## src/rtl/regfile_mp.sv

```systemverilog
// regfile_mp: parametrised multi-read, single-write integer register file
// with a post-reset hardware clear sequencer.
//
// Optional feature macro: REGFILE_BYPASS_EN. When defined, a write and a read
// of the same register in one enabled cycle return the new write data
// (per read port). When undefined, the read returns the pre-write value.
//
// Ports:
//   clk       in   clock, all logic on rising edge
//   rst_n     in   synchronous active-low reset
//   en        in   stage enable; reads/writes only when en=1 and busy=0
//   writeEn   in   write request, qualified by en
//   rd        in   write address
//   dataDest  in   write data
//   rs        in   packed read addresses, port i = rs[i*ADDR_W +: ADDR_W]
//   data      out  packed registered read data, port i = data[i*XLEN +: XLEN]
//   busy      out  high while the clear sequencer runs
module regfile_mp #(
    parameter int XLEN     = 32,
    parameter int NREGS    = 32,
    parameter int NREAD    = 2,
    parameter int ZERO_REG = 1,
    parameter int ADDR_W   = $clog2(NREGS)
) (
    input  logic                    clk,
    input  logic                    rst_n,
    input  logic                    en,
    input  logic                    writeEn,
    input  logic [ADDR_W-1:0]       rd,
    input  logic [XLEN-1:0]         dataDest,
    input  logic [NREAD*ADDR_W-1:0] rs,
    output logic [NREAD*XLEN-1:0]   data,
    output logic                    busy
);

    typedef enum logic {CLEAR, RUN} state_t;

    // One extra bit so the index never wraps back onto register 0.
    localparam int CW = ADDR_W + 1;
    localparam logic [ADDR_W:0] LAST = CW'(NREGS - 1);

    state_t          state, state_nx;
    logic [ADDR_W:0] clr_idx, clr_idx_nx;
    logic [XLEN-1:0] regs [NREGS];
    logic            acc;
    logic            wr_ok;

    // State register
    always_ff @(posedge clk) begin
        if (!rst_n) begin
            state   <= CLEAR;
            clr_idx <= '0;
        end else begin
            state   <= state_nx;
            clr_idx <= clr_idx_nx;
        end
    end

    // Next state / outputs
    always_comb begin
        state_nx   = state;
        clr_idx_nx = clr_idx;
        busy       = 1'b0;
        case (state)
            CLEAR: begin
                busy       = 1'b1;
                clr_idx_nx = clr_idx + CW'(1);
                if (clr_idx == LAST) state_nx = RUN;
            end
            RUN: begin
                busy = 1'b0;
            end
            default: begin
                state_nx = CLEAR;
                busy     = 1'b1;
            end
        endcase
    end

    assign acc   = en && (state == RUN);
    // Register 0 swallows writes when it is hardwired to zero.
    assign wr_ok = acc && writeEn && !((ZERO_REG != 0) && (rd == '0));

    // Storage: cleared by the sequencer, never by reset directly.
    always_ff @(posedge clk) begin
        if (rst_n) begin
            if (state == CLEAR)
                regs[clr_idx[ADDR_W-1:0]] <= '0;
            else if (wr_ok)
                regs[rd] <= dataDest;
        end
    end

    // Independent read ports
    for (genvar i = 0; i < NREAD; i++) begin : g_rd
        logic [ADDR_W-1:0] ra;
        logic [XLEN-1:0]   rv;
        logic [XLEN-1:0]   dq;

        assign ra = rs[i*ADDR_W +: ADDR_W];

        always_comb begin
            rv = regs[ra];
`ifdef REGFILE_BYPASS_EN
            if (writeEn && (rd == ra)) rv = dataDest;
`endif
            // Zero override last so it also wins over forwarding.
            if ((ZERO_REG != 0) && (ra == '0)) rv = '0;
        end

        always_ff @(posedge clk) begin
            if (!rst_n)
                dq <= '0;
            else if (state == CLEAR)
                dq <= '0;
            else if (acc)
                dq <= rv;
        end

        assign data[i*XLEN +: XLEN] = dq;
    end

endmodule
```

## config.mk

```make
export PLATFORM = asap7
export DESIGN_NAME = regfile_mp
export DESIGN_NICKNAME = d
export VERILOG_FILES = /design/src/rtl/regfile_mp.sv
export SDC_FILE = /design/constraint.sdc
export NUM_CORES = 1
export LEC_CHECK = 0
export ABC_AREA = 1
export BUFFER_PORTS_ARGS = -buffer_cell BUFx2_ASAP7_75t_R
export CAP_MARGIN = 5
export CORE_ASPECT_RATIO = 0.9
export CORE_MARGIN = 0.5
export CORE_UTILIZATION = 55
export CORNER = BC
export CTS_CLUSTER_SIZE = 14
export DETAILED_ROUTE_END_ITERATION = 10
export GPL_TIMING_DRIVEN = 0
export PLACE_DENSITY = 0.73
export SLEW_MARGIN = 20
export SYNTH_ARGS = -nofsm -noshare
export SYNTH_HDL_FRONTEND = slang
export SYNTH_SLANG_ARGS = --single-unit
```

## constraint.sdc

```tcl
# times in ps, capacitances in fF
create_clock -name clk -period 325 [get_ports clk]
set_input_delay 16.25 -clock clk [delete_from_list [all_inputs] [get_ports clk]]
set_output_delay 16.25 -clock clk [all_outputs]
set_load 2 [all_outputs]
```

==> flow_summary.json, run 1 <==
{
  "grt_pass1_vias": 89500,
  "p_sw_frac": 0.296,
  "tightest_slew_ps": 175,
  "hold_ws_ps": 15.5,
  "cts-buffers-inserted": 88,
  "clock_skew_ps": 10.9,
  "num_io_pins": 116,
  "synth_area_per_cell_sq_um": 0.119,
  "placed_area_sq_mm": 0.00123,
  "die_h_um": 45.5,
  "power.share.sequential": 0.388,
  "ys_seq_area_frac": 0.264,
  "p_int_w": 0.00923,
  "cts_max_level": 3,
  "die_x_um": 50.4,
  "slew_violations": 0,
  "path_class": "flip-flop to flip-flop",
  "min_period_over_period": 1.04,
  "fmax_mhz": 2960,
  "ys_types": 26,
  "antenna-diode-count": 0,
  "wl_um": 60900,
  "cts_tree": "done",
  "cts_root_buffer": "BUFx16f",
  "core_area_sq_mm": 0.00219,
  "syn_area_sq_mm": 0.00121,
  "crit_fanout": 10,
  "wl_m4_um": 15100,
  "holdPathEnd": "regs[1][12]",
  "cts_sinks": 1095,
  "clk_latency_ps": 89,
  "wl_m2_um": 14000,
  "area_growth_pct": 6.34,
  "path_clk_slew_ps": 17,
  "clockPowerShare": 0.443,
  "vias": 113000,
  "hold_class": "input pin to flip-flop",
  "fin_area_sq_mm": 0.00129,
  "leakage_nw": 817,
  "rsz0062_at_grt": "yes",
  "drt-pass1-iter-count": 8,
  "dieArea_sq_mm": 0.00229,
  "period_needed_ps": 338,
  "wl_m3_um": 23200,
  "arrival_ps": 415,
  "drive_gt1_frac": 0.168,
  "fin_util": 0.588,
  "hold_violations": 0,
  "layout_setup_ws_ps": -13.2,
  "rows": 164,
  "ys_warn_count": 1,
  "drt_iter0_markers": 3054,
  "gp_congestion": 0.889,
  "setup-violations-final": 235,
  "initial_utilization": 0.553,
  "hold_depth": 8,
  "cts_buffer_depth": 3,
  "drcViolationCount": 0,
  "power.switching_w": 0.00389,
  "p_per_area_mw_per_mm2": 10200,
  "place_ws_ps": -48.2,
  "layout.nets": 10600,
  "reg2regPathDepth": 12,
  "reg2reg_from": "state",
  "synth_fp_nets": 10200,
  "wl_per_cell_um": 5.57,
  "status": "finished, violations left",
  "track_usage": 0.307,
  "grt_pass1_wl_um": 76300,
  "worst_r2r_endpoint": "regs[14][0]",
  "io_buffers": 105,
  "critPathLaunchType": "flip-flop",
  "slew_headroom": 0.452,
  "worst_ir_drop_vdd_v": 0.00748,
  "maxCapViolations": 0,
  "power_frac_comb": 0.169,
  "via_per_inst": 10.3,
  "syn_inst": 10100,
  "hp-start": "dataDest[12]",
  "crit_path_end_kind": "flip-flop",
  "overflow": 0,
  "synth-seq-cells": 1095,
  "grt_max_degree": 15,
  "crit_required_ps": 402,
  "reg2reg_slack_ps": -13,
  "power_w": 0.0131,
  "antenna_left": 0,
  "violations": "negative setup slack",
  "place_hpwl_um": 45600
}
-- metal layers --
layer  global-route usage  vias to the layer above  share of wire
M1                      -                    33500              -
M2                  0.534                    57800           0.23
M3                  0.504                    15200           0.38
M4                  0.293                     4570           0.25
M5                  0.176                     1221           0.10
M6                 0.0465                      131          0.032
M7                 0.0170                        -         0.0074
-- power groups by stage --
stage | clock [W] | combinational, W | sequential, W
finish | 0.00581 | 0.00221 | 0.00509
detailed placement | 0 | 0.00201 | 0.00525
CTS | 0.00569 | 0.00204 | 0.00510
floorplan | 0 | 0.00142 | 0.00525
global placement | 0 | 0.00200 | 0.00525
global route | 0.00585 | 0.00212 | 0.00509
-- worst max-delay path: stages, from the launching register on --
cell      delay, ps
DFFHQNx2         47
NOR2x2           16
NAND2x2          14
AOI21x1          19
INVx2            16
NAND2x2          22
OAI21x1          29
NOR2x1           28
INVx2            15
BUFx3            29
BUFx4f           30
OAI21x1          19
NAND2x1           8
-- cell usage in the layout, fill, tap and decap left out, types with 29 or more instances in the layout --
cell      instances
INVx1          1105
BUFx4            29
BUFx2           993
AOI21x1         935
AO21x1          499
OAI21x1        1747
BUFx24           81
NOR2x1          508
NAND3x1        1018
AND2x2          147
BUFx4f           40
DFFHQNx1       1094
OA21x2          242
NAND2x1        1800
BUFx3           180
-- synth_stat cells (all sizes together) --
cell type	count	share of area
AND2	148	0.011
OAI21	1747	0.17
NAND3	1019	0.14
OA21	242	0.020
INV	1110	0.040
BUF	1000	0.063
AND3	11	0.00080
AO21	499	0.036
AND4	2	0.00017
DFFHQN	1095	0.26
AND5	1	0.000096
AOI211	14	0.0020
NOR2	509	0.037
AOI21	935	0.090
NOR3	8	0.0012
NAND2	1803	0.13
-- worst max-delay path by stage --
stage / start / endpoint / slack (ps) / cells past startpoint
floorplan: state / regs[1][29] / 26 / 11
global placement: state / regs[11][0] / -44 / 12
detailed placement: state / regs[18][28] / -48 / 12
CTS: state / regs[17][18] / 0.2 / 13
global route: state / regs[19][5] / -9 / 12
finish: state / regs[14][0] / -13 / 12
-- cell type report --
type,count,area (sq um)
clock inverters,6,1.87
clock buffers,90,38.3
plain buffers,1000,79.4
inverters,1110,48.9
well taps,411,12.0
fillers,11600,900
multi-input cells,6938,766
repair buffers,272,20.4
flip-flops and latches,1095,319
-- cells by family after synthesis --
kind of cell           Yosys count  synth area share
flip-flops                    1095             0.264
AO/OA/AOI/OAI                 3437             0.317
buffers and inverters         2110             0.103
AND/OR/NAND/NOR               3501             0.316
-- sequential cells by signal, summed over array words and instances (netlist names) --
| signal | count |
|---|---|
| regs | 1024 |
| g_rd.dq | 64 |
| clr_idx | 6 |
| state | 1 |
-- metrics by stage --
step	TNS, ps	instances
4_1_cts	0	10900
3_5_place_dp	-33597	10700
6_report	-890	10900
2_1_floorplan	0	10100
5_1_grt	-444	10900
3_3_place_gp	-30814	10700
-- repair_timing --
action | 4_1_cts | 5_1_grt
setup buffers | 12 | 1
endpoints found under the setup margin | 1020 | 538
pin swaps | 6 | 2
resized for setup | 132 | 70
hold endpoints to repair | 119 | 0
gates cloned | 0 | 0
hold buffers | 154 | 0
Note: power is estimated with default switching activity, not from simulation.
==> run 2, diff against run 1 <==
CORE_UTILIZATION = 64   (was 55)
CTS_BUF_LIST = BUFx16f_ASAP7_75t_R   (was default)
PLACE_DENSITY = 0.83   (was 0.73)
==> run 2 against run 1 <==
Compared with the run above:
- the run still ends with negative setup slack unresolved
- via count grew 0.61%
- final cell count fell by 0.54%
- non-clock buffer count decreased by 29
- maximum frequency is 2.4% higher
- wire length is 4.1% lower
- global-route usage is 3.2 points higher
- combinational power about the same
- count of clock-buffer cells in the layout fell by 2
- critical path type unchanged
- largest cell class unchanged
==> flow_summary.json, run 2 (synthesis gave the netlist of run 1 again) <==
{
  "area_growth_pct": 5.23,
  "slew_violations": 0,
  "drcViolationCount": 0,
  "power.share.sequential": 0.425,
  "p_per_area_mw_per_mm2": 9420,
  "vias": 113000,
  "initial_utilization": 0.644,
  "cts_root_buffer": "BUFx16f",
  "crit_fanout": 10,
  "power.switching_w": 0.00387,
  "clock_skew_ps": 12.6,
  "wl_m3_um": 21700,
  "die_x_um": 46.8,
  "track_usage": 0.339,
  "slowest_delay_ps": 46,
  "cts_buffer_depth": 3,
  "critPathBufInv": 3,
  "crit_path_end_kind": "flip-flop",
  "cts-buffers-inserted": 88,
  "arrival_ps": 399,
  "leakage_nw": 804,
  "grt_pass1_vias": 90600,
  "path_clk_slew_ps": 11,
  "wl_m2_um": 12100,
  "rsz0062_at_grt": "yes",
  "fmax_mhz": 3030,
  "hold_ws_ps": 10.4,
  "drt-pass1-iter-count": 7,
  "gp_congestion": 0.927,
  "status": "finished, violations left",
  "place_hpwl_um": 43500,
  "period_needed_ps": 330,
  "via_per_inst": 10.4,
  "maxCapViolations": 0,
  "grt_max_degree": 15,
  "final_cell_mix": "NAND2x1 (1,801), OAI21x1 (1,747), INVx1 (1,106)",
  "tightest_slew_ps": 166,
  "critPathLaunchType": "flip-flop",
  "layout.nets": 10500,
  "clockPowerShare": 0.392,
  "place_ws_ps": -45.0,
  "wl_um": 58400,
  "num_io_pins": 116,
  "worst_ir_drop_vdd_v": 0.00743,
  "layout_commonest_cell": "NAND2x1",
  "die_h_um": 42.2,
  "top_regs": "regs x1024, g_rd.dq x64, clr_idx x6",
  "slew_headroom": 0.481,
  "wl_m4_um": 14700,
  "largest_reg_flops": 1024,
  "cts_sinks": 1095,
  "crit_family": "buffers and inverters",
  "wl_per_cell_um": 5.38,
  "hold_class": "input pin to flip-flop",
  "cpMaxStageDelayCell": "DFFHQNx2",
  "p_sw_frac": 0.322,
  "setup-violations-final": 129,
  "regMostFlops": "regs",
  "power_frac_comb": 0.183,
  "clk_latency_ps": 85,
  "hold_violations": 0,
  "core_area_sq_mm": 0.00188,
  "io_buffers": 105,
  "cp_cell_sequence": "NOR2x2 > NAND2x2 > AOI21x1 > INVx2 > AOI21x1 > NAND3x2 > BUFx2 > BUFx2 > OAI21x1 > NAND2x1",
  "cts_tree": "done",
  "path_class": "flip-flop to flip-flop",
  "layout_setup_ws_ps": -5.18,
  "min_period_over_period": 1.02,
  "drt_iter0_markers": 3501,
  "fin_area_sq_mm": 0.00127,
  "rows": 152,
  "antenna-diode-count": 0,
  "cts_max_level": 3,
  "violations": "negative setup slack",
  "dieArea_sq_mm": 0.00198,
  "grt_pass1_wl_um": 74000,
  "antenna_left": 0,
  "p_int_w": 0.00812,
  "dp.cells": 10600,
  "crit_required_ps": 393,
  "placed_area_sq_mm": 0.00123,
  "overflow": 0,
  "fin_util": 0.678,
  "drive_gt1_frac": 0.166,
  "finalNonFillerCells": 10900
}
## run 2: cell count changes in the layout (fill, tap and decap cells not counted), moves of 3 or more
cell	previous run	this run
BUFx16f	9	88
BUFx2	993	950
BUFx3	180	202
INVx8	2	5
BUFx4f	40	33
BUFx24	81	0
## run 2: area by class of cell
type,instances,area (sq um)
Tap cell,381,11.1
Sequential cell,1095,319
Buffer,1000,79.4
Multi-Input combinational cell,6938,765
Clock buffer,88,28.2
Clock inverter,8,1.87
Inverter,1110,48.6
Timing Repair Buffer,243,18.2
Fill cell,9545,605
## run 2: final timing paths
check	from	endpoint	slack, ps	depth (start not counted)
worst max-delay path	state	regs[12][2]	-5	10
worst min register to register	regs[0][24]	regs[0][24]	36	1
worst min-delay path	dataDest[4]	regs[1][4]	10	7
worst max register to register	state	regs[12][2]	-5	10
## run 2: power by group through the flow
stage	clock network (W)	logic (W)	registers [W]
finish	0.00470	0.00219	0.00510
global route	0.00470	0.00209	0.00510
CTS	0.00455	0.00201	0.00511
detailed placement	0	0.00198	0.00525
global placement	0	0.00196	0.00525
floorplan	0	0.00142	0.00525
## run 2: layer usage
| metal | GRT usage | part of all wire |
|---|---|---|
| M4 | 0.332 | 0.25 |
| M5 | 0.233 | 0.12 |
| M7 | 0.00663 | 0.0045 |
| M2 | 0.562 | 0.21 |
| M6 | 0.0584 | 0.042 |
| M3 | 0.548 | 0.37 |
## run 2: metrics by stage
stage / power (W) / TNS, ps
final: 0.0120 / -261
after floorplan: 0.00667 / 0
after global routing: 0.0119 / -173
after global placement: 0.00721 / -25234
after detailed placement: 0.00723 / -28013
after CTS: 0.0117 / -45.1
## run 2: timing repair
action                                   CTS  global route
pin swaps                                  4             1
endpoints found under the setup margin  1013           603
hold buffers                             123             0
hold endpoints to repair                  57             0
gates cloned                               0             0
resized for setup                        100           104
setup buffers                             12             3
## run 2: tightest hold or removal path: stages
cell and delay [ps]:
BUFx2 11, BUFx2 12, BUFx2 12, AND2x2 17, BUFx2 17, NAND3x1 12
NAND2x1 6
==> run 3, diff against run 2 <==
CORE_ASPECT_RATIO = 2   (was 0.9)
==> run 3 against run 2 <==
Compared with the run above:
- the flow still finishes with violations (negative setup slack)
- final cell count up 2.4%
- sequential power about the same
- core utilization increased by 0.59 points
- die area grew 0.26%
- clock power rose by 1%
- count of clock-buffer cells in the layout rose by 4
- clock skew is 0.50 ps higher
- global-route usage increased by 2.0 points
- worst setup slack lost 3.9 ps
- final area rose by 1.0%
- highest routed layer unchanged
==> flow_summary.json, run 3 (synthesis gave the netlist of run 1 again) <==
{
  "status": "finished, violations left",
  "violations": "negative setup slack",
  "io_buffers": 105,
  "critPathLaunchType": "flip-flop",
  "min_period_over_period": 1.03,
  "leakage_nw": 810,
  "top_regs": "regs x1024, g_rd.dq x64, clr_idx x6",
  "crit_family": "simple AND/OR/NAND/NOR gates",
  "reg2reg_from": "state",
  "overflow": 0,
  "cts_sinks": 1095,
  "rows": 227,
  "cpMaxStageDelayCell": "DFFHQNx2",
  "place_ws_ps": -54.0,
  "critPathLaunch": "state",
  "path_clk_slew_ps": 11,
  "wl_um": 61200,
  "place_hpwl_um": 47300,
  "crit_path_end_kind": "flip-flop",
  "layout.nets": 10600,
  "fin_util": 0.684,
  "gp_congestion": 0.926,
  "core_area_sq_mm": 0.00188,
  "largest_reg_flops": 1024,
  "initial_utilization": 0.643,
  "layout_setup_ws_ps": -9.06,
  "grt_pass1_wl_um": 77100,
  "grt_max_degree": 16,
  "power.switching_w": 0.00387,
  "area_growth_pct": 6.30,
  "hold_violations": 0,
  "maxCapViolations": 0,
  "cp_common_cell": "BUFx2",
  "critPathBufInv": 3,
  "crit_fanout": 10,
  "die_x_um": 31.7,
  "via_per_inst": 10.0,
  "drt_iter0_markers": 2843,
  "arrival_ps": 404,
  "fmax_mhz": 2990,
  "p_sw_frac": 0.320,
  "rsz0062_at_grt": "yes",
  "hold_ws_ps": 27.5,
  "fin_area_sq_mm": 0.00129,
  "cp_cell_sequence": "NOR2x2 > NAND2x2 > AOI21x1 > BUFx4f > BUFx2 > AND2x2 > BUFx2 > NAND3x1 > NAND2x1",
  "drive_gt1_frac": 0.173,
  "drt-pass1-iter-count": 8,
  "track_usage": 0.359,
  "final_cell_mix": "NAND2x1 (1,800), OAI21x1 (1,747), INVx1 (1,105)",
  "cts-buffers-inserted": 88,
  "hold_class": "input pin to flip-flop",
  "regMostFlops": "regs",
  "crit_required_ps": 395,
  "antenna_left": 0,
  "cts_root_buffer": "BUFx16f",
  "cts_max_level": 3,
  "clockPowerShare": 0.394,
  "cts_tree": "done",
  "hp-start": "en",
  "slew_violations": 0,
  "cts_buffer_depth": 3,
  "clk_latency_ps": 87,
  "tightest_slew_ps": 155,
  "p_per_area_mw_per_mm2": 9410,
  "setup-violations-final": 28,
  "tns_ps": -62.7,
  "power_frac_comb": 0.185,
  "p_int_w": 0.00822,
  "clock_skew_ps": 13.1,
  "path_class": "flip-flop to flip-flop",
  "num_io_pins": 116,
  "slew_headroom": 0.516,
  "worst_ir_drop_vdd_v": 0.00695,
  "antenna-diode-count": 0,
  "layout_commonest_cell": "NAND2x1",
  "drcViolationCount": 0,
  "fillers": 9817,
  "grt_pass1_vias": 94500,
  "power.share.sequential": 0.421,
  "slowest_delay_ps": 48,
  "period_needed_ps": 334,
  "wl_per_cell_um": 5.50,
  "die_h_um": 62.5,
  "dieArea_sq_mm": 0.00198,
  "placed_area_sq_mm": 0.00123,
  "vias": 111000
}
==> run 3: worst paths after layout <==
path,endpoint,slack (ps),cells past startpoint
setup / recovery,regs[16][5],-9,9
hold / removal,g_rd[0].dq[31],27,6
setup reg to reg,regs[16][5],-9,9
hold reg to reg,regs[0][16],37,1
==> run 3: power by group through the flow <==
stage | sequential, W | combinational [W] | clock [W]
final | 0.00510 | 0.00224 | 0.00476
after global routing | 0.00510 | 0.00213 | 0.00475
after CTS | 0.00511 | 0.00207 | 0.00461
after detailed placement | 0.00525 | 0.00201 | 0
after global placement | 0.00525 | 0.00200 | 0
after floorplan | 0.00525 | 0.00142 | 0
==> run 3: layout make-up <==
| class | count | area [sq um] | share of cell area |
|---|---|---|---|
| buffer | 1000 | 79.9 | 0.0622 |
| clock buffer | 92 | 29.5 | 0.0230 |
| clock inverter | 3 | 0.846 | 0.000658 |
| inverter | 1110 | 48.7 | 0.0379 |
| multi-input combinational | 6938 | 766 | 0.596 |
| sequential | 1095 | 319 | 0.248 |
| tap | 568 | 16.6 | 0.0129 |
| timing repair buffer | 321 | 24.3 | 0.0189 |
==> run 3: metrics by stage <==
stage,total power (W),cells
detailed placement,0.00726,10800
CTS,0.0118,11100
global route,0.0120,11100
global placement,0.00725,10800
floorplan,0.00667,10100
finish,0.0121,11100
==> run 3: repair_timing <==
| item | in CTS | in global routing |
|---|---|---|
| pin swaps | 9 | 12 |
| hold buffers | 190 | 0 |
| setup buffers | 19 | 2 |
| setup endpoints to repair | 1012 | 312 |
| gates cloned | 5 | 0 |
| resized for setup | 190 | 42 |
| endpoints found under the hold margin | 362 | 0 |
==> run 3: routing by layer <==
metal | GRT usage | vias up | wire (um)
M4 | 0.188 | 6006 | 10300
M5 | 0.418 | 1174 | 12200
M1 | - | 33600 | -
M3 | 0.606 | 14700 | 23800
M7 | 0.136 | - | 2940
M2 | 0.488 | 55300 | 10700
M6 | 0.0404 | 590 | 1320
==> run 3: tightest hold or removal path: cells and delay by family <==
family / cells / cell delay [ps]
AOI/OAI and AO/OA: 2 / 27
buffers and inverters: 4 / 74
